--- src/rtl/face_detect_pkg.sv ---
// Shared types and helpers for the face-detect result path.
// Coordinates are 12 bits wide. The x/y scale factors are fixed point
// with SCALE_FRAC fraction bits, and products are formed at 24 bits.
package face_detect_pkg;

   localparam int DATA_WIDTH_12 = 12;
   localparam int SCALE_FRAC    = 8;
   localparam int PROD_WIDTH    = 24;

   typedef struct packed {
      logic [11:0] x;
      logic [11:0] y;
   } coord_t;

   // Drop the fraction bits and keep 12 integer bits (truncating).
   // The result is then limited to the last pixel of the original frame.
   function automatic logic [11:0] scale_clamp(input logic [23:0] prod,
                                               input logic [11:0] max_v);
      logic [3:0]  hi_unused;
      logic [11:0] trunc;
      logic [7:0]  frac_unused;
      {hi_unused, trunc, frac_unused} = prod;
      if (trunc > max_v) begin
         scale_clamp = max_v;
      end else begin
         scale_clamp = trunc;
      end
   endfunction

   // Absolute difference of two unsigned coordinates.
   function automatic logic [11:0] abs_diff(input logic [11:0] a,
                                            input logic [11:0] b);
      if (a >= b) begin
         abs_diff = a - b;
      end else begin
         abs_diff = b - a;
      end
   endfunction

endpackage

--- src/rtl/candidate_fifo.sv ---
// Synchronous FIFO of coord_t entries. The head entry is registered.
// The head register always mirrors the oldest entry that was stored before
// the current edge. A newly written entry therefore becomes visible one
// edge after it is written. A push into a full FIFO is accepted only when
// a pop happens in the same cycle.
module candidate_fifo
   import face_detect_pkg::*;
#(
   parameter int DEPTH = 16
) (
   input  logic        clk,
   input  logic        rst_n,
   input  logic        i_push,
   input  logic [23:0] i_data,
   input  logic        i_pop,
   output logic        o_full,
   output logic        o_empty,
   output logic        o_valid,
   output logic [23:0] o_head
);

   localparam int AW = (DEPTH > 1) ? $clog2(DEPTH) : 1;
   localparam int CW = AW + 1;
   localparam logic [CW-1:0] DEPTH_C = CW'(DEPTH);

   coord_t        mem_q [DEPTH];
   coord_t        mem_d [DEPTH];
   logic [AW-1:0] wr_ptr_q, wr_ptr_d;
   logic [AW-1:0] rd_ptr_q, rd_ptr_d;
   logic [CW-1:0] cnt_q, cnt_d;
   coord_t        head_q, head_d;
   logic          head_valid_q, head_valid_d;
   logic          pop_ok_s;
   logic          push_ok_s;
   logic [CW-1:0] avail_s;

   assign o_full    = (cnt_q == DEPTH_C);
   assign o_empty   = (cnt_q == {CW{1'b0}});
   assign pop_ok_s  = i_pop & head_valid_q;
   assign push_ok_s = i_push & (~o_full | pop_ok_s);
   assign avail_s   = cnt_q - CW'(pop_ok_s);
   assign o_valid   = head_valid_q;
   assign o_head    = head_q;

   // Next-state for storage, pointers, occupancy and the head register.
   always_comb begin
      mem_d = mem_q;
      if (push_ok_s) begin
         mem_d[wr_ptr_q] = coord_t'(i_data);
      end else begin
         mem_d = mem_q;
      end
      wr_ptr_d     = wr_ptr_q + AW'(push_ok_s);
      rd_ptr_d     = rd_ptr_q + AW'(pop_ok_s);
      cnt_d        = cnt_q + CW'(push_ok_s) - CW'(pop_ok_s);
      head_d       = mem_q[rd_ptr_d];
      head_valid_d = (avail_s != {CW{1'b0}});
   end

   // FIFO state registers; reset empties the FIFO.
   always_ff @(posedge clk or negedge rst_n) begin
      if (!rst_n) begin
         for (int i = 0; i < DEPTH; i++) begin
            mem_q[i] <= '0;
         end
         wr_ptr_q     <= {AW{1'b0}};
         rd_ptr_q     <= {AW{1'b0}};
         cnt_q        <= {CW{1'b0}};
         head_q       <= '0;
         head_valid_q <= 1'b0;
      end else begin
         mem_q        <= mem_d;
         wr_ptr_q     <= wr_ptr_d;
         rd_ptr_q     <= rd_ptr_d;
         cnt_q        <= cnt_d;
         head_q       <= head_d;
         head_valid_q <= head_valid_d;
      end
   end

endmodule

--- src/rtl/candidate_collector.sv ---
// Captures accepted face windows and scales them to original-camera
// coordinates through a two-stage pipeline. The results are buffered in
// candidate_fifo and streamed out over valid/ready.
// Optional feature macro: CANDIDATE_MERGE_EN. When it is defined, a
// result within MERGE_DIST of the last written result of the frame is
// discarded.
module candidate_collector
   import face_detect_pkg::*;
#(
   parameter int FIFO_DEPTH                   = 16,
   parameter int FRAME_ORIGINAL_CAMERA_WIDTH  = 10,
   parameter int FRAME_ORIGINAL_CAMERA_HEIGHT = 10,
   parameter int FRAME_RESIZE_CAMERA_WIDTH    = 10,
   parameter int FRAME_RESIZE_CAMERA_HEIGHT   = 10,
   parameter int MERGE_DIST                   = 2
) (
   input  logic        clk_fpga,
   input  logic        reset_fpga_n,
   input  logic        i_frame_start,
   input  logic        i_inspect_done,
   input  logic        i_candidate,
   input  logic [11:0] i_resize_x,
   input  logic [11:0] i_resize_y,
   output logic        o_valid,
   input  logic        i_ready,
   output logic [11:0] o_ori_x,
   output logic [11:0] o_ori_y,
   output logic [11:0] o_count,
   output logic        o_overflow
);

   localparam int SCALE_X = (FRAME_ORIGINAL_CAMERA_WIDTH  << SCALE_FRAC) / FRAME_RESIZE_CAMERA_WIDTH;
   localparam int SCALE_Y = (FRAME_ORIGINAL_CAMERA_HEIGHT << SCALE_FRAC) / FRAME_RESIZE_CAMERA_HEIGHT;
   localparam logic [PROD_WIDTH-1:0] SCALE_X_C = PROD_WIDTH'(SCALE_X);
   localparam logic [PROD_WIDTH-1:0] SCALE_Y_C = PROD_WIDTH'(SCALE_Y);
   localparam logic [11:0] MAX_X_C     = 12'(FRAME_ORIGINAL_CAMERA_WIDTH - 1);
   localparam logic [11:0] MAX_Y_C     = 12'(FRAME_ORIGINAL_CAMERA_HEIGHT - 1);
   localparam logic [11:0] COUNT_MAX_C = 12'hFFF;

   logic                  hit_s;
   logic                  s1_valid_q, s1_valid_d;
   logic [PROD_WIDTH-1:0] s1_prod_x_q, s1_prod_x_d;
   logic [PROD_WIDTH-1:0] s1_prod_y_q, s1_prod_y_d;
   logic                  s2_valid_q, s2_valid_d;
   coord_t                s2_coord_q, s2_coord_d;
   logic                  push_s;
   logic                  pop_s;
   logic                  accept_s;
   logic                  drop_s;
   logic                  fifo_full_s;
   logic                  fifo_empty_s;
   logic                  fifo_valid_s;
   logic [23:0]           fifo_head_s;
   coord_t                head_c;
   logic [11:0]           count_q, count_d;
   logic                  overflow_q, overflow_d;

   assign hit_s = i_inspect_done & i_candidate;

   // Stage 1 captures the scaled products of a hit (the products carry the coordinates).
   always_comb begin
      s1_valid_d = hit_s;
      if (hit_s) begin
         s1_prod_x_d = PROD_WIDTH'(i_resize_x) * SCALE_X_C;
         s1_prod_y_d = PROD_WIDTH'(i_resize_y) * SCALE_Y_C;
      end else begin
         s1_prod_x_d = s1_prod_x_q;
         s1_prod_y_d = s1_prod_y_q;
      end
   end

   // Stage 2 removes the fraction and clamps to the original frame.
   always_comb begin
      s2_valid_d = s1_valid_q;
      if (s1_valid_q) begin
         s2_coord_d.x = scale_clamp(s1_prod_x_q, MAX_X_C);
         s2_coord_d.y = scale_clamp(s1_prod_y_q, MAX_Y_C);
      end else begin
         s2_coord_d = s2_coord_q;
      end
   end

   // Pipeline registers; a reset drops anything in flight.
   always_ff @(posedge clk_fpga or negedge reset_fpga_n) begin
      if (!reset_fpga_n) begin
         s1_valid_q  <= 1'b0;
         s1_prod_x_q <= {PROD_WIDTH{1'b0}};
         s1_prod_y_q <= {PROD_WIDTH{1'b0}};
         s2_valid_q  <= 1'b0;
         s2_coord_q  <= '0;
      end else begin
         s1_valid_q  <= s1_valid_d;
         s1_prod_x_q <= s1_prod_x_d;
         s1_prod_y_q <= s1_prod_y_d;
         s2_valid_q  <= s2_valid_d;
         s2_coord_q  <= s2_coord_d;
      end
   end

`ifdef CANDIDATE_MERGE_EN
   localparam logic [11:0] MERGE_DIST_C = 12'(MERGE_DIST);

   logic   hist_valid_q, hist_valid_d;
   coord_t hist_q, hist_d;
   logic   near_s;
   logic   discard_s;

   // A frame start in the same cycle means the history is already stale, so
   // the result is kept.
   assign near_s    = (abs_diff(s2_coord_q.x, hist_q.x) <= MERGE_DIST_C) &&
                      (abs_diff(s2_coord_q.y, hist_q.y) <= MERGE_DIST_C);
   assign discard_s = s2_valid_q & hist_valid_q & near_s & ~i_frame_start;
   assign push_s    = s2_valid_q & ~discard_s;

   // The history tracks the last result that was actually written this frame.
   always_comb begin
      if (accept_s) begin
         hist_valid_d = 1'b1;
         hist_d       = s2_coord_q;
      end else if (i_frame_start) begin
         hist_valid_d = 1'b0;
         hist_d       = hist_q;
      end else begin
         hist_valid_d = hist_valid_q;
         hist_d       = hist_q;
      end
   end

   // Merge history registers.
   always_ff @(posedge clk_fpga or negedge reset_fpga_n) begin
      if (!reset_fpga_n) begin
         hist_valid_q <= 1'b0;
         hist_q       <= '0;
      end else begin
         hist_valid_q <= hist_valid_d;
         hist_q       <= hist_d;
      end
   end
`else
   localparam int MERGE_DIST_UNUSED = MERGE_DIST;

   assign push_s = s2_valid_q;
`endif

   // i_ready is only honoured while a registered head is on the outputs.
   assign pop_s    = fifo_valid_s & ~fifo_empty_s & i_ready;
   assign accept_s = push_s & (~fifo_full_s | pop_s);
   assign drop_s   = push_s & fifo_full_s & ~pop_s;

   candidate_fifo #(
      .DEPTH (FIFO_DEPTH)
   ) u_fifo (
      .clk     (clk_fpga),
      .rst_n   (reset_fpga_n),
      .i_push  (push_s),
      .i_data  (s2_coord_q),
      .i_pop   (pop_s),
      .o_full  (fifo_full_s),
      .o_empty (fifo_empty_s),
      .o_valid (fifo_valid_s),
      .o_head  (fifo_head_s)
   );

   // Per-frame write counter (saturating) and sticky drop flag.
   always_comb begin
      if (i_frame_start) begin
         count_d    = accept_s ? 12'd1 : 12'd0;
         overflow_d = drop_s;
      end else begin
         if (accept_s && (count_q != COUNT_MAX_C)) begin
            count_d = count_q + 12'd1;
         end else begin
            count_d = count_q;
         end
         overflow_d = overflow_q | drop_s;
      end
   end

   // Counter and flag registers.
   always_ff @(posedge clk_fpga or negedge reset_fpga_n) begin
      if (!reset_fpga_n) begin
         count_q    <= 12'd0;
         overflow_q <= 1'b0;
      end else begin
         count_q    <= count_d;
         overflow_q <= overflow_d;
      end
   end

   assign head_c     = coord_t'(fifo_head_s);
   assign o_valid    = fifo_valid_s;
   assign o_ori_x    = head_c.x;
   assign o_ori_y    = head_c.y;
   assign o_count    = count_q;
   assign o_overflow = overflow_q;

endmodule

--- config.mk ---
export PLATFORM = ihp-sg13g2
export DESIGN_NAME = candidate_collector
export DESIGN_NICKNAME = d
export VERILOG_FILES = /design/src/rtl/face_detect_pkg.sv /design/src/rtl/candidate_fifo.sv /design/src/rtl/candidate_collector.sv
export SDC_FILE = /design/constraint.sdc
export NUM_CORES = 1
export LEC_CHECK = 0
export ABC_CLOCK_PERIOD_IN_PS = 3250
export BUFFER_PORTS_ARGS = -buffer_cell sg13g2_buf_2
export CORE_AREA = 24 24 177 255
export CTS_BUF_LIST = sg13g2_buf_4
export DETAILED_ROUTE_END_ITERATION = 8
export DIE_AREA = 0 0 201 279
export GPL_ROUTABILITY_DRIVEN = 0
export GPL_TIMING_DRIVEN = 0
export PLACE_DENSITY = 0.86
export RECOVER_POWER = 25
export SLEW_MARGIN = 5
export SYNTH_ARGS = -nofsm -noshare
export SYNTH_HDL_FRONTEND = slang
export SYNTH_SLANG_ARGS = --single-unit
--- constraint.sdc ---
create_clock -name clk_fpga -period 3.25 [get_ports clk_fpga]
set_input_delay 0.975 -clock clk_fpga [delete_from_list [all_inputs] [get_ports clk_fpga]]
set_output_delay 0.975 -clock clk_fpga [all_outputs]
set_load 0.1 [all_outputs]
# --- Yosys cells after proc, flatten, opt, wreduce, memory -nomap -nowiden ---
# Index checks and enable logic that the tools add are counted.
op_classes:
  magnitude_cmp: 5
  n_mux: 12
  eq_ne: 2
  n_addsub: 6
  n_reduce_logical: 5
  bitwise_logic: 16
op_table:
  columns: ["operator", "count"]
  rows:
  - ["$bwmux 384", 1]
  - ["$bmux 24 s4", 1]
  - ["$demux 24 s4", 1]
  - ["$mux 24", 3]
  - ["$mux 12", 4]
  - ["$gt 12x4->1 const B", 2]
  - ["$add 12x1->12 const B", 1]
  - ["$ne 12x12->1 const B", 1]
  - ["$ge 5x5->1 const B", 2]
  - ["$not 4->5", 2]
  - ["$sub 5x1->5", 2]
  - ["$add 4x1->4", 2]
  - ["$and 1x1->1", 8]
  - ["$add 5x1->5", 1]
  - ["$eq 5x5->1 const B", 1]
  - ["$logic_not 5->1", 1]
  - ["$lt 5x1->1 const B", 1]
  - ["$reduce_bool 5->1", 1]
  - ["$not 1->1", 3]
  - ["$or 1x1->1", 3]
  - ["$logic_and 1x1->1", 2]
  - ["$mux 1", 2]
  - ["$reduce_bool 2->1", 1]
word_totals:
  input_bits: 30
  ff_bits: 485
  output_inout_bits: 38

# --- Logic depth before layout (Yosys ltp) ---
# Gate-level depths: netlist (run 1).
logic_depth:
  depth_word: 10
  mapped_depth: 11
  mapped_depth_nobuf: 8

# --- Modules after synthesis ---
# Synthesis (run 1) repeated with hierarchy kept, for this count alone.
hier_totals:
  hier_cells: 1757
  hier_area_um2: 41140.5
modules_own_cells:
  columns: ["mod", "cells_per_inst", "n_inst", "area_each_um2"]
  rows:
  - ["candidate_fifo", 1580, 1, 37352.0]
  - ["candidate_collector", 177, 1, 3788.5]

# --- Worst setup path after synthesis (run 1) ---
# Ideal clock, no wire load.
synth_path:
  kind: "input to register"
  startpoint: "input port i_ready"
  endpoint: "register u_fifo.head_q (netlist bit u_fifo.o_head[13])"
  path_slack_ns: 1.022
  arrival_ns: 2.106
  cell_stages: 8
  t_required_ns: 3.128
  setup_time_ns: 0.122
  cell_sequence: "nand2_1 -> a21oi_1 -> xnor2_1 -> buf_2 -> buf_2 -> mux4_1 -> a221oi_1 -> nor2b_2"
synth_rtl:
  columns: ["item", "line_no", "source"]
  rows:
  - ["start: declaration", "candidate_collector.sv:25", "input logic i_ready,"]
  - ["end signal: assignment", "candidate_fifo.sv:69", "head_q <= '0;"]
  - ["end signal: assignment", "candidate_fifo.sv:76", "head_q <= head_d;"]
  - ["end: declaration", "candidate_fifo.sv:31", "coord_t head_q, head_d;"]

==> summary.md, run 1 <==
| Metric | Value |
|---|---|
| Die span in y | `approximately 280 um` |
| CTS Sinks | `198` |
| Max cap viols | `0` |
| Antenna violations before repair | `0` |
| Sw Pwr | `between 2 and 2.5 mW` |
| Area of the multi-input gates | `between 6000 and 7000 um2` |
| Die area | `between 50,000 and 60,000 um2` |
| Wirelength per Cell | `between 30 and 40 um` |
| Logic gate share of total power | `a little under a third` |
| Hold Crit Class | `flip-flop to flip-flop` |
| Crit Path Max Fanout | `8` |
| Final TNS setup | `0 ps` |
| Mapped Nets | `852` |
| CP Capture Type | `flip-flop` |
| Sw Ratio | `a little over a quarter` |
| Fin crit share | `between 80% and 90%` |
| Fillers | `around 1,800` |
| Port bufs | `67` |
| Cts bufs inserted | `49` |
| First-pass GRT wire length | `51,800 um` |
| Post-DP HPWL | `25,900 um` |
| Row count | `60` |
| Final core utilization | `a little over half` |
| Clk pwr share | `14.9%` |
| Post-route cell area | `roughly 19,000 um2` |
| Hold Slack | `about 260 ps` |
| Cell Area, Synth | `between 15,000 and 20,000 um2` |
| I/O pin cnt | `68` |
| Post-route ant nets | `0` |
| Hold buffer count at cts | `0` |
| WL Metal3 | `~14,000 um` |
| RR Endpoint | `u_fifo.o_head[2]` |
| Post-cts resize count | `0` |
| Initial Utilization | `between 40% and 50%` |
| Skew final | `~16 ps` |
| Metal4 WL | `between 2000 and 3000 um` |
| Diode count | `0` |
| Global-route usage over all layers | `under 10%` |
| Failing checks | `max-fanout violations` |
| WL final | `approximately 34,000 um` |
| Post-synthesis register bit count | `198` |
| Crit-path cells | `buf_1 > nand2_1 > a21oi_1 > xnor2_1 > buf_2 > buf_2 > buf_1 > mux4_1 > nand2_1 > a221oi_1` |
| Vias in the first global route | `between 7,000 and 8,000` |
| Sequential share of the synthesized area | `a little under three fifths` |
| Pint | `5.60 mW` |
| Worst Setup SP | `i_ready` |
| CTS root buffer | `buf_4` |
| Worst path arrival time | `~2900 ps` |
| # setup viols final | `0` |
| Minimum clock period after layout | `2730 ps` |
| Pins over their fanout limit | `1` |
| Final Hold Viols | `0` |
| DR pass1 iterations | `5` |
| Most common cell after layout, fill and taps aside | `dfrbpq_1` |
| Flop pwr share | `a little over half` |
| Post-Synthesis Cells | `about 820` |
| Syn Area/Cell | `20.8 um2` |
| Largest net degree at the start of global routing | `17` |
| CTS tree | `done` |
| Synth unique cells | `33` |
| Clock-pin transition on the worst setup and hold timing paths | `about 50 ps` |
| Die width | `201 um` |
| Grt total ovfl | `0` |
| Commonest cells after routing, fill and taps aside | `198 x dfrbpq_1, 164 x mux2_1, 148 x buf_1` |
| Pwr Total | `between 7 and 8 mW` |
| Leak pwr | `roughly 1100 nW` |
| Worst slew pin tran | `~510 ps` |
| CTS Buffer Depth | `3` |
| Share of layout cells above drive strength 1 | `between 10% and 20%` |
| PwrDens | `about 400 nW/um2` |
| DR vias/cell | `6.93` |
| Crit path required time | `roughly 3500 ps` |
| Metal2 wire length | `17,100 um` |
| Setup CP Type | `input pin to flip-flop` |
| Worst r2r src | `u_fifo.o_valid` |
| DR vias | `roughly 7,100` |
| R2R depth | `9` |
| Fin. max-slew vios | `0` |
| 1st-iter DRT viols | `between 600 and 700` |
| CORE AREA | `between 30,000 and 40,000 um2` |
| Syn. warnings | `1` |
| Status | `complete, but fails checks` |
| Highest Signal Layer | `Metal5` |
| Dominant synthesized flop cell | `dfrbpq_1` |
| Relative max-transition margin | `roughly four fifths` |
| Tapcell Cnt | `0` |
| Post-CTS setup buffer count | `0` |
| Critical path's largest stage delay | `roughly 380 ps` |
| R2R setup slack | `950 ps` |
| RSZ-0062 raised after global routing | `false` |
| CP startpoint kind | `input pin` |
| DR DRC count | `0` |
| Worst-Skew Late Latency | `400 ps` |
| Layout Nets | `~1,000` |
| FF+latch area | `between 9000 and 10,000 um2` |
| VDD IR max | `~3.3 mV` |
| H-tree Lvls | `5` |
| CP endpoint | `u_fifo.o_head[2]` |
| Max Freq | `~370 MHz` |
| CP max-delay cell | `buf_1` |
| Area Overhead vs Synth | `11.1%` |
| DP Area | `18,300 um2` |
[cell usage after synthesis (9+ instances only)]
cell type / instances / area, um2
nor2b_1: 14 / 127
a22oi_1: 19 / 206
buf_1: 72 / 523
xnor2_1: 12 / 174
a21oi_1: 36 / 327
mux4_1: 10 / 381
a221oi_1: 12 / 174
nor2_1: 45 / 327
dfrbpq_1: 198 / 9700
nand2b_1: 10 / 90.7
mux2_1: 164 / 2980
inv_1: 23 / 125
or2_1: 9 / 81.6
o21ai_1: 45 / 408
nor4_1: 10 / 109
xor2_1: 10 / 145
nand2_1: 40 / 290
nor3_1: 36 / 327
nand3_1: 18 / 163
[through the flow]
stage | std cells | worst slack [ps]
after floorplan | 822 | 1020
after global placement | 889 | -308
after detailed placement | 964 | 191
after CTS | 1019 | 585
after global routing | 1019 | 416
final | 1019 | 524
[power by group through the flow]
| stage | registers (mW) | logic [mW] | clock network, mW |
|---|---|---|---|
| after floorplan | 4.38 | 1.49 | 0 |
| after global placement | 4.27 | 2.15 | 0 |
| after detailed placement | 4.27 | 2.29 | 0 |
| after CTS | 4.22 | 2.30 | 1.14 |
| after global routing | 4.26 | 2.49 | 1.24 |
| final | 4.22 | 2.32 | 1.14 |
[critical path, delay by kind of cell]
family / cells / cell delay (ps)
AO/OA/AOI/OAI: 2 / 470
XOR/XNOR: 1 / 120
buffers and inverters: 4 / 790
multiplexers: 1 / 290
AND/OR/NAND/NOR: 2 / 260
[layer usage]
layer	track usage [%]	vias up
Metal1	-	3448
Metal2	20.6	3286
Metal3	11.7	321
Metal4	1.26	10
Metal5	0.0126	-
[worst min-delay path by stage]
stage / slack (ps) / cells past startpoint / startpoint / end
5_1_grt: 270 / 0 / s1_valid_q / push_s
3_5_place_dp: 250 / 0 / s1_valid_q / push_s
2_1_floorplan: 210 / 0 / s1_valid_q / push_s
3_3_place_gp: 260 / 0 / s1_valid_q / push_s
4_1_cts: 270 / 0 / s1_valid_q / push_s
6_report: 260 / 0 / s1_valid_q / push_s
[kinds of logic (layout without fill, tap and decap cells)]
family,after synthesis,after routing,synth area share (%)
multiplexers,174,174,19.6
flip-flops,198,198,56.7
buffers and inverters,106,303,4.47
AND/OR/NAND/NOR,203,203,10.4
other,1,1,0.0424
AO/OA/AOI/OAI,118,118,6.96
XOR/XNOR,22,22,1.87
[layout make-up]
class,instances,share of cell area (%)
flip-flops and latches,198,51.0
multi-input cells,517,35.0
repair buffers,142,6.05
clock buffers,49,3.74
plain buffers,82,3.31
inverters,24,0.716
clock inverters,6,0.172
tie cells,1,0.0382
[state kept, by name (all words and copies together) (netlist names), 4 cells and up]
signal and cells:
o_count 12, s1_prod_x_q 12, s1_prod_y_q 12, s2_coord_q 8
u_fifo.cnt_q 5, u_fifo.mem_q 128, u_fifo.o_head 9, u_fifo.rd_ptr_q 4
u_fifo.wr_ptr_q 4
(Power assumes the default switching activity.)
==> run 2: changes to the inputs <==
Settings changed: ABC_CLOCK_PERIOD_IN_PS 3250 to 2580.
Clock period 3.25 ns to 2.58 ns, I/O delays scaled along.
==> run 2 against run 1 <==
Compared with the run above:
- the flow still finishes with violations (max-fanout violations)
- via count unchanged
- power increased by 26%
- sequential share of layout area about the same
- first-iteration DRC count unchanged
- worst hold slack unchanged
- sequential power increased by 26%
- register-to-register slack got worse by 510 ps
- die area unchanged
- largest power group unchanged
- routed wire length about the same
==> summary.md, run 2 (synthesis gave the netlist of run 1 again) <==
| Metric | Value |
|---|---|
| Non-Filler Instances | `1,019 (unchanged)` |
| Fin. max-slew vios | `0 (unchanged)` |
| CP Capture Type | `flip-flop (unchanged)` |
| Worst-Skew Late Latency | `400 ps (about the same)` |
| Layout Nets | `1,045 (unchanged)` |
| 1st-iter DRT viols | `665 (unchanged)` |
| Pint | `7.05 mW (was 5.60 mW)` |
| WL final | `33,800 um (about the same)` |
| Pins over their fanout limit | `1 (unchanged)` |
| Largest net degree at the start of global routing | `17 (unchanged)` |
| Leak pwr | `1080 nW (about the same)` |
| Reg with most FFs | `u_fifo.mem_q (unchanged)` |
| Critical path's largest stage delay | `360 ps (was 380 ps)` |
| Port bufs | `67 (unchanged)` |
| Minimum clock period after layout | `2370 ps` |
| CORE AREA | `34,600 um2 (unchanged)` |
| Post-route ant nets | `0 (unchanged)` |
| Clock-pin transition on the worst setup and hold timing paths | `50 ps (about the same)` |
| CTS tree | `done (unchanged)` |
| DR vias | `7,065 (unchanged)` |
| Clk pwr share | `14.9% (about the same)` |
| CTS Buffer Depth | `3 (unchanged)` |
| Antenna violations before repair | `0 (unchanged)` |
| Commonest cells after routing, fill and taps aside | `198 x dfrbpq_1, 164 x mux2_1, 147 x buf_1 (was 198 x dfrbpq_1, 164 x mux2_1, 148 x buf_1)` |
| First-pass GRT wire length | `51,800 um (unchanged)` |
| VDD IR max | `4.12 mV (was 3.27 mV)` |
| Row count | `60 (unchanged)` |
| Max cap viols | `0 (unchanged)` |
| CP max-delay cell | `xor2_1 (was buf_1)` |
| Skew final | `16.8 ps (was 16.4 ps)` |
| Tapcell Cnt | `0 (unchanged)` |
| Final core utilization | `54.9% (about the same)` |
| Inst Count DP | `964 (unchanged)` |
| Status | `complete, but fails checks (unchanged)` |
| Failing checks | `max-fanout violations (unchanged)` |
| RSZ-0062 raised after global routing | `false (unchanged)` |
| Cts bufs inserted | `49 (unchanged)` |
| Final Hold Viols | `0 (unchanged)` |
| Sw Ratio | `27.2% (about the same)` |
| R2R depth | `9 (unchanged)` |
| Post-DP HPWL | `25,900 um (unchanged)` |
| Diode count | `0 (unchanged)` |
| # setup viols final | `0 (unchanged)` |
| Crit-path cells | `buf_1 > nand2_1 > a21oi_1 > buf_2 > buf_1 > nand3_1 > xor2_1 > nand2_1 > nor4_1 > nor4_1 (was buf_1 > nand2_1 > a21oi_1 > xnor2_1 > buf_2 > buf_2 > buf_1 > mux4_1 > nand2_1 > a221oi_1)` |
| Hold Crit Class | `flip-flop to flip-flop (unchanged)` |
| Logic gate share of total power | `30.2% (about the same)` |
| Vias in the first global route | `7,149 (unchanged)` |
| Flop pwr share | `54.9% (about the same)` |
| Hold buffer count at cts | `0 (unchanged)` |
| Hold worst-path end | `push_s (unchanged)` |
| Die width | `201 um (unchanged)` |
| Grt total ovfl | `0 (unchanged)` |
| Sw Pwr | `2.64 mW (was 2.09 mW)` |
| DR DRC count | `0 (unchanged)` |
| Die area | `56,100 um2 (unchanged)` |
| WP buf/inv | `3 (was 4)` |
| CTS Sinks | `198 (unchanged)` |
| Crit path required time | `2840 ps (was 3450 ps)` |
| Largest delay share family, worst path | `simple AND/OR/NAND/NOR gates (was buffers and inverters)` |
| Setup CP Type | `input pin to flip-flop (unchanged)` |
| Hold Slack | `264 ps (unchanged)` |
| Initial Utilization | `49.5% (unchanged)` |
| Share of layout cells above drive strength 1 | `12.9% (was 12.8%)` |
| Worst path arrival time | `2630 ps (was 2920 ps)` |
| PwrDens | `510 nW/um2 (was 405 nW/um2)` |
| Wirelength per Cell | `33.2 um (about the same)` |
| Pwr Total | `9.69 mW (was 7.69 mW)` |
| Worst Hold Path Cells | `0 (unchanged)` |
| DR vias/cell | `6.93 (unchanged)` |
| I/O pin cnt | `68 (unchanged)` |
| Max Freq | `422 MHz` |
| Global-route usage over all layers | `8.12% (unchanged)` |
| H-tree Lvls | `5 (unchanged)` |
| CP startpoint kind | `input pin (unchanged)` |
| Hold Path Origin | `s1_valid_q (unchanged)` |
| Worst slew pin tran | `514 ps (unchanged)` |
| Relative max-transition margin | `79.5% (unchanged)` |
| Most common cell after layout, fill and taps aside | `dfrbpq_1 (unchanged)` |
| DR pass1 iterations | `5 (unchanged)` |
| CTS root buffer | `buf_4 (unchanged)` |
| Fin crit share | `91.8%` |
| Fillers | `1,822 (was 1,823)` |
| R2R setup slack | `440 ps (was 950 ps)` |
| Die span in y | `279 um (unchanged)` |
| Worst r2r src | `u_fifo.o_valid (unchanged)` |
| RR Endpoint | `u_fifo.o_head[3] (was u_fifo.o_head[2])` |
| Area Overhead vs Synth | `11.1% (about the same)` |
| Number of flip-flops in the largest register | `128 (unchanged)` |
| Crit Path Max Fanout | `8 (unchanged)` |
## run 2: cell types whose count changed in the layout (fill, tap and decap cells not counted)
cell and delta:
buf_2 +1, buf_1 -1
## run 2: through the flow
step | TNS [ps] | worst slack [ps] | area, um2
5_1_grt | 0 | 66.2 | 19000
6_report | 0 | 211 | 19000
4_1_cts | 0 | 116 | 19000
3_5_place_dp | -913 | -278 | 18300
3_3_place_gp | -138500 | -777 | 17700
2_1_floorplan | 0 | 553 | 17100
## run 2: worst max-delay path by stage
stage          slack, ps  cells past startpoint                end          from
4_1_cts              120                     10   u_fifo.o_head[2]       i_ready
3_3_place_gp        -780                      1    s1_prod_y_q[13]  reset_fpga_n
3_5_place_dp        -280                     10   u_fifo.o_head[2]       i_ready
6_report             210                     10   u_fifo.o_head[3]       i_ready
2_1_floorplan        550                      8  u_fifo.o_head[13]       i_ready
5_1_grt               70                     10   u_fifo.o_head[2]       i_ready
## run 2: final cells by class
cell class	instances	area [um2]	area share, %
Inverter	24	136	0.716
Tie cell	1	7.26	0.0382
Timing Repair Buffer	142	1150	6.06
Sequential cell	198	9700	51.0
Clock inverter	6	32.7	0.172
Multi-Input combinational cell	517	6650	35.0
Buffer	82	630	3.31
Clock buffer	49	711	3.74
## run 2: routing by layer
metal / part of all wire [%] / vias to the layer above / track usage, % / routed length [um]
Metal2: 50 / 3286 / 20.6 / 17100
Metal5: 0.092 / - / 0.0126 / 31
Metal3: 41 / 321 / 11.7 / 13900
Metal1: - / 3448 / - / -
Metal4: 8.4 / 10 / 1.26 / 2830
## run 2: power groups by stage
stage,logic (mW),registers [mW],clock network (mW)
6_report,2.93,5.32,1.44
5_1_grt,3.14,5.37,1.57
4_1_cts,2.89,5.32,1.44
3_5_place_dp,2.88,5.38,0
3_3_place_gp,2.70,5.38,0
2_1_floorplan,1.88,5.52,0
## run 2: what timing repair did
item / 4_1_cts / 5_1_grt
setup buffers: 0 / 0
hold endpoints to repair: 0 / 0
endpoints found under the setup margin: 0 / 1
resized for setup: 0 / 1
==> run 3: changes to the inputs <==
Settings changed: ABC_CLOCK_PERIOD_IN_PS 2580 to 2270, CORE_AREA 24 24 177 255 to 20 20 173 251, DIE_AREA 0 0 201 279 to 0 0 193 271.
Clock period 2.58 ns to 2.27 ns, I/O delays scaled along.
==> run 3 against run 2 <==
Compared with the run above:
- routed wire length up 2.5%
- sequential power up 14%
- register-to-register slack worse by 350 ps
- largest cell class unchanged
- global-route usage up 0.81 points
- power up 14%
- the run still ends with max-fanout violations unresolved
- via count up 1.4%
- final area up 0.24%
- worst hold slack worse by 7.9 ps
- die area down 6.7%
- highest routed layer unchanged
- combinational power up 16%
- clock-buffer cell count unchanged
==> summary.md, run 3 (synthesis gave the netlist of run 1 again) <==
| Metric | Value |
|---|---|
| Crit Path Max Fanout | `8 (unchanged)` |
| DR vias | `7,164 (was 7,065)` |
| Sw Ratio | `27.4% (was 27.2%)` |
| DR pass1 iterations | `5 (unchanged)` |
| Grt total ovfl | `0 (unchanged)` |
| Failing checks | `max-fanout violations (unchanged)` |
| Area Overhead vs Synth | `11.3% (was 11.1%)` |
| Cts bufs inserted | `49 (unchanged)` |
| # setup viols final | `0 (unchanged)` |
| Final core utilization | `55.1% (was 54.9%)` |
| Vias in the first global route | `7,113 (was 7,149)` |
| Final TNS setup | `0 ps (unchanged)` |
| Row count | `60 (unchanged)` |
| Crit path required time | `2500 ps (was 2840 ps)` |
| Hold Slack | `256 ps (was 264 ps)` |
| I/O pin cnt | `68 (unchanged)` |
| Post-route ant nets | `0 (unchanged)` |
| Worst slew pin tran | `487 ps (was 514 ps)` |
| Hold Crit Class | `flip-flop to flip-flop (unchanged)` |
| Final worst slack | `65.8 ps (was 211 ps)` |
| Worst Setup SP | `i_ready (unchanged)` |
| Commonest cells after routing, fill and taps aside | `198 x dfrbpq_1, 164 x mux2_1, 148 x buf_1 (was 198 x dfrbpq_1, 164 x mux2_1, 147 x buf_1)` |
| Pint | `8.04 mW (was 7.05 mW)` |
| Die span in y | `271 um (was 279 um)` |
| Post-DP HPWL | `26,500 um (was 25,900 um)` |
| Skew final | `15.0 ps (was 16.8 ps)` |
| Hold Path Origin | `s1_valid_q (unchanged)` |
| Clock-pin transition on the worst setup and hold timing paths | `40 ps (was 50 ps)` |
| R2R setup slack | `90 ps (was 440 ps)` |
| Setup CP Type | `input pin to flip-flop (unchanged)` |
| Reg with most FFs | `u_fifo.mem_q (unchanged)` |
| 1st-iter DRT viols | `573 (was 665)` |
| Max cap viols | `0 (unchanged)` |
| WL final | `34,600 um (was 33,800 um)` |
| Antenna violations before repair | `0 (unchanged)` |
| Diode count | `0 (unchanged)` |
| DR vias/cell | `7.00 (was 6.93)` |
| Pins over their fanout limit | `1 (unchanged)` |
| Global-route usage over all layers | `8.93% (was 8.12%)` |
| CTS tree | `done (unchanged)` |
| CORE AREA | `34,600 um2 (unchanged)` |
| Relative max-transition margin | `80.6% (was 79.5%)` |
| Initial Utilization | `49.5% (unchanged)` |
| VDD IR max | `7.20 mV (was 4.12 mV)` |
| First-pass GRT wire length | `52,400 um (was 51,800 um)` |
| Leak pwr | `1090 nW (was 1080 nW)` |
| Wirelength per Cell | `33.9 um (was 33.2 um)` |
| Sw Pwr | `3.03 mW (was 2.64 mW)` |
| Largest net degree at the start of global routing | `17 (unchanged)` |
| Worst path arrival time | `2440 ps (was 2630 ps)` |
| Hold buffer count at cts | `0 (unchanged)` |
| Post-Place Setup Slack | `-387 ps (was -278 ps)` |
| Logic gate share of total power | `30.7% (was 30.2%)` |
| Die width | `193 um (was 201 um)` |
| CP Capture Type | `flip-flop (unchanged)` |
| CTS Sinks | `198 (unchanged)` |
| Crit-path cells | `buf_2 > nand2_1 > a21oi_1 > buf_2 > buf_1 > nand3_1 > xor2_1 > buf_2 > buf_1 > inv_1 > o21ai_1 > a221oi_1 (was buf_1 > nand2_1 > a21oi_1 > buf_2 > buf_1 > nand3_1 > xor2_1 > nand2_1 > nor4_1 > nor4_1)` |
| Port bufs | `67 (unchanged)` |
| DR DRC count | `0 (unchanged)` |
| Die area | `52,300 um2 (was 56,100 um2)` |
| CP max-delay cell | `buf_1 (was xor2_1)` |
| Layout Nets | `1,049 (was 1,045)` |
| Flop pwr share | `54.7% (was 54.9%)` |
| Status | `complete, but fails checks (unchanged)` |
| Number of flip-flops in the largest register | `128 (unchanged)` |
| Minimum clock period after layout | `between 2000 and 2500 ps` |
| Share of layout cells above drive strength 1 | `13.2% (was 12.9%)` |
| Tapcell Cnt | `0 (unchanged)` |
| Worst-Skew Late Latency | `400 ps (about the same)` |
| Final Hold Viols | `0 (unchanged)` |
| Max Freq | `454 MHz` |
| PwrDens | `581 nW/um2 (was 510 nW/um2)` |
| CP startpoint kind | `input pin (unchanged)` |
| Fin crit share | `approximately 100%` |
| Critical path's largest stage delay | `220 ps (was 360 ps)` |
| Fin. max-slew vios | `0 (unchanged)` |
| H-tree Lvls | `5 (unchanged)` |
| CTS Buffer Depth | `3 (unchanged)` |
| Cell mode on critical path | `buf_2` |
| CTS root buffer | `buf_4 (unchanged)` |
| Most common cell after layout, fill and taps aside | `dfrbpq_1 (unchanged)` |
| Clk pwr share | `14.6% (was 14.9%)` |
| Worst r2r src | `u_fifo.rd_ptr_q[2] (was u_fifo.o_valid)` |
==> run 3: cell count changes in the layout (fill, tap and decap cells not counted), sizes merged <==
cell	change
buf	+4
==> run 3: critical path: cells and delay by family <==
kind                   cells  cell delay [ps]
AO/OA/AOI/OAI              3              470
XOR/XNOR                   1              140
buffers and inverters      6              760
AND/OR/NAND/NOR            2              370
==> run 3: layout make-up <==
class,instances,area [um2]
Clock inverter,6,32.7
Fill cell,1786,15600
Clock buffer,49,711
Timing Repair Buffer,146,1190
Buffer,82,630
Inverter,24,136
Sequential cell,198,9700
Tie cell,1,7.26
Multi-Input combinational cell,517,6660
==> run 3: final timing paths <==
path	endpoint	depth (start not counted)
min in group asynchronous	u_fifo.mem_q[372]	2
hold / removal	push_s	0
setup reg to reg	u_fifo.o_head[15]	10
setup / recovery	u_fifo.o_head[12]	12
hold reg to reg	push_s	0
max in group asynchronous	u_fifo.o_head[12]	5
==> run 3: per-layer routing <==
metal,GRT usage [%],wire length [um],up-vias
Metal1,-,-,3452
Metal2,23.6,18000,3372
Metal3,12.5,13900,335
Metal4,0.914,2740,5
Metal5,0,47,-
==> run 3: what timing repair did <==
action,4_1_cts,5_1_grt
cloned,0,0
pin swaps,0,0
setup buffers,0,5
endpoints found under the setup margin,6,7
gates resized for setup,1,3
==> run 3: power groups by stage <==
stage | Sequential, mW | Combinational (mW) | Clock, mW
global placement | 6.11 | 3.08 | 0
floorplan | 6.27 | 2.14 | 0
CTS | 6.06 | 3.31 | 1.61
detailed placement | 6.11 | 3.29 | 0
global route | 6.10 | 3.62 | 1.75
finish | 6.05 | 3.40 | 1.62
==> run 3: metrics by stage <==
stage	instance area [um2]	total power, mW	instances
2_1_floorplan	17100	8.41	822
5_1_grt	19100	11.5	1023
4_1_cts	19000	11.0	1018
3_5_place_dp	18300	9.40	963
3_3_place_gp	17700	9.19	889
6_report	19100	11.1	1023
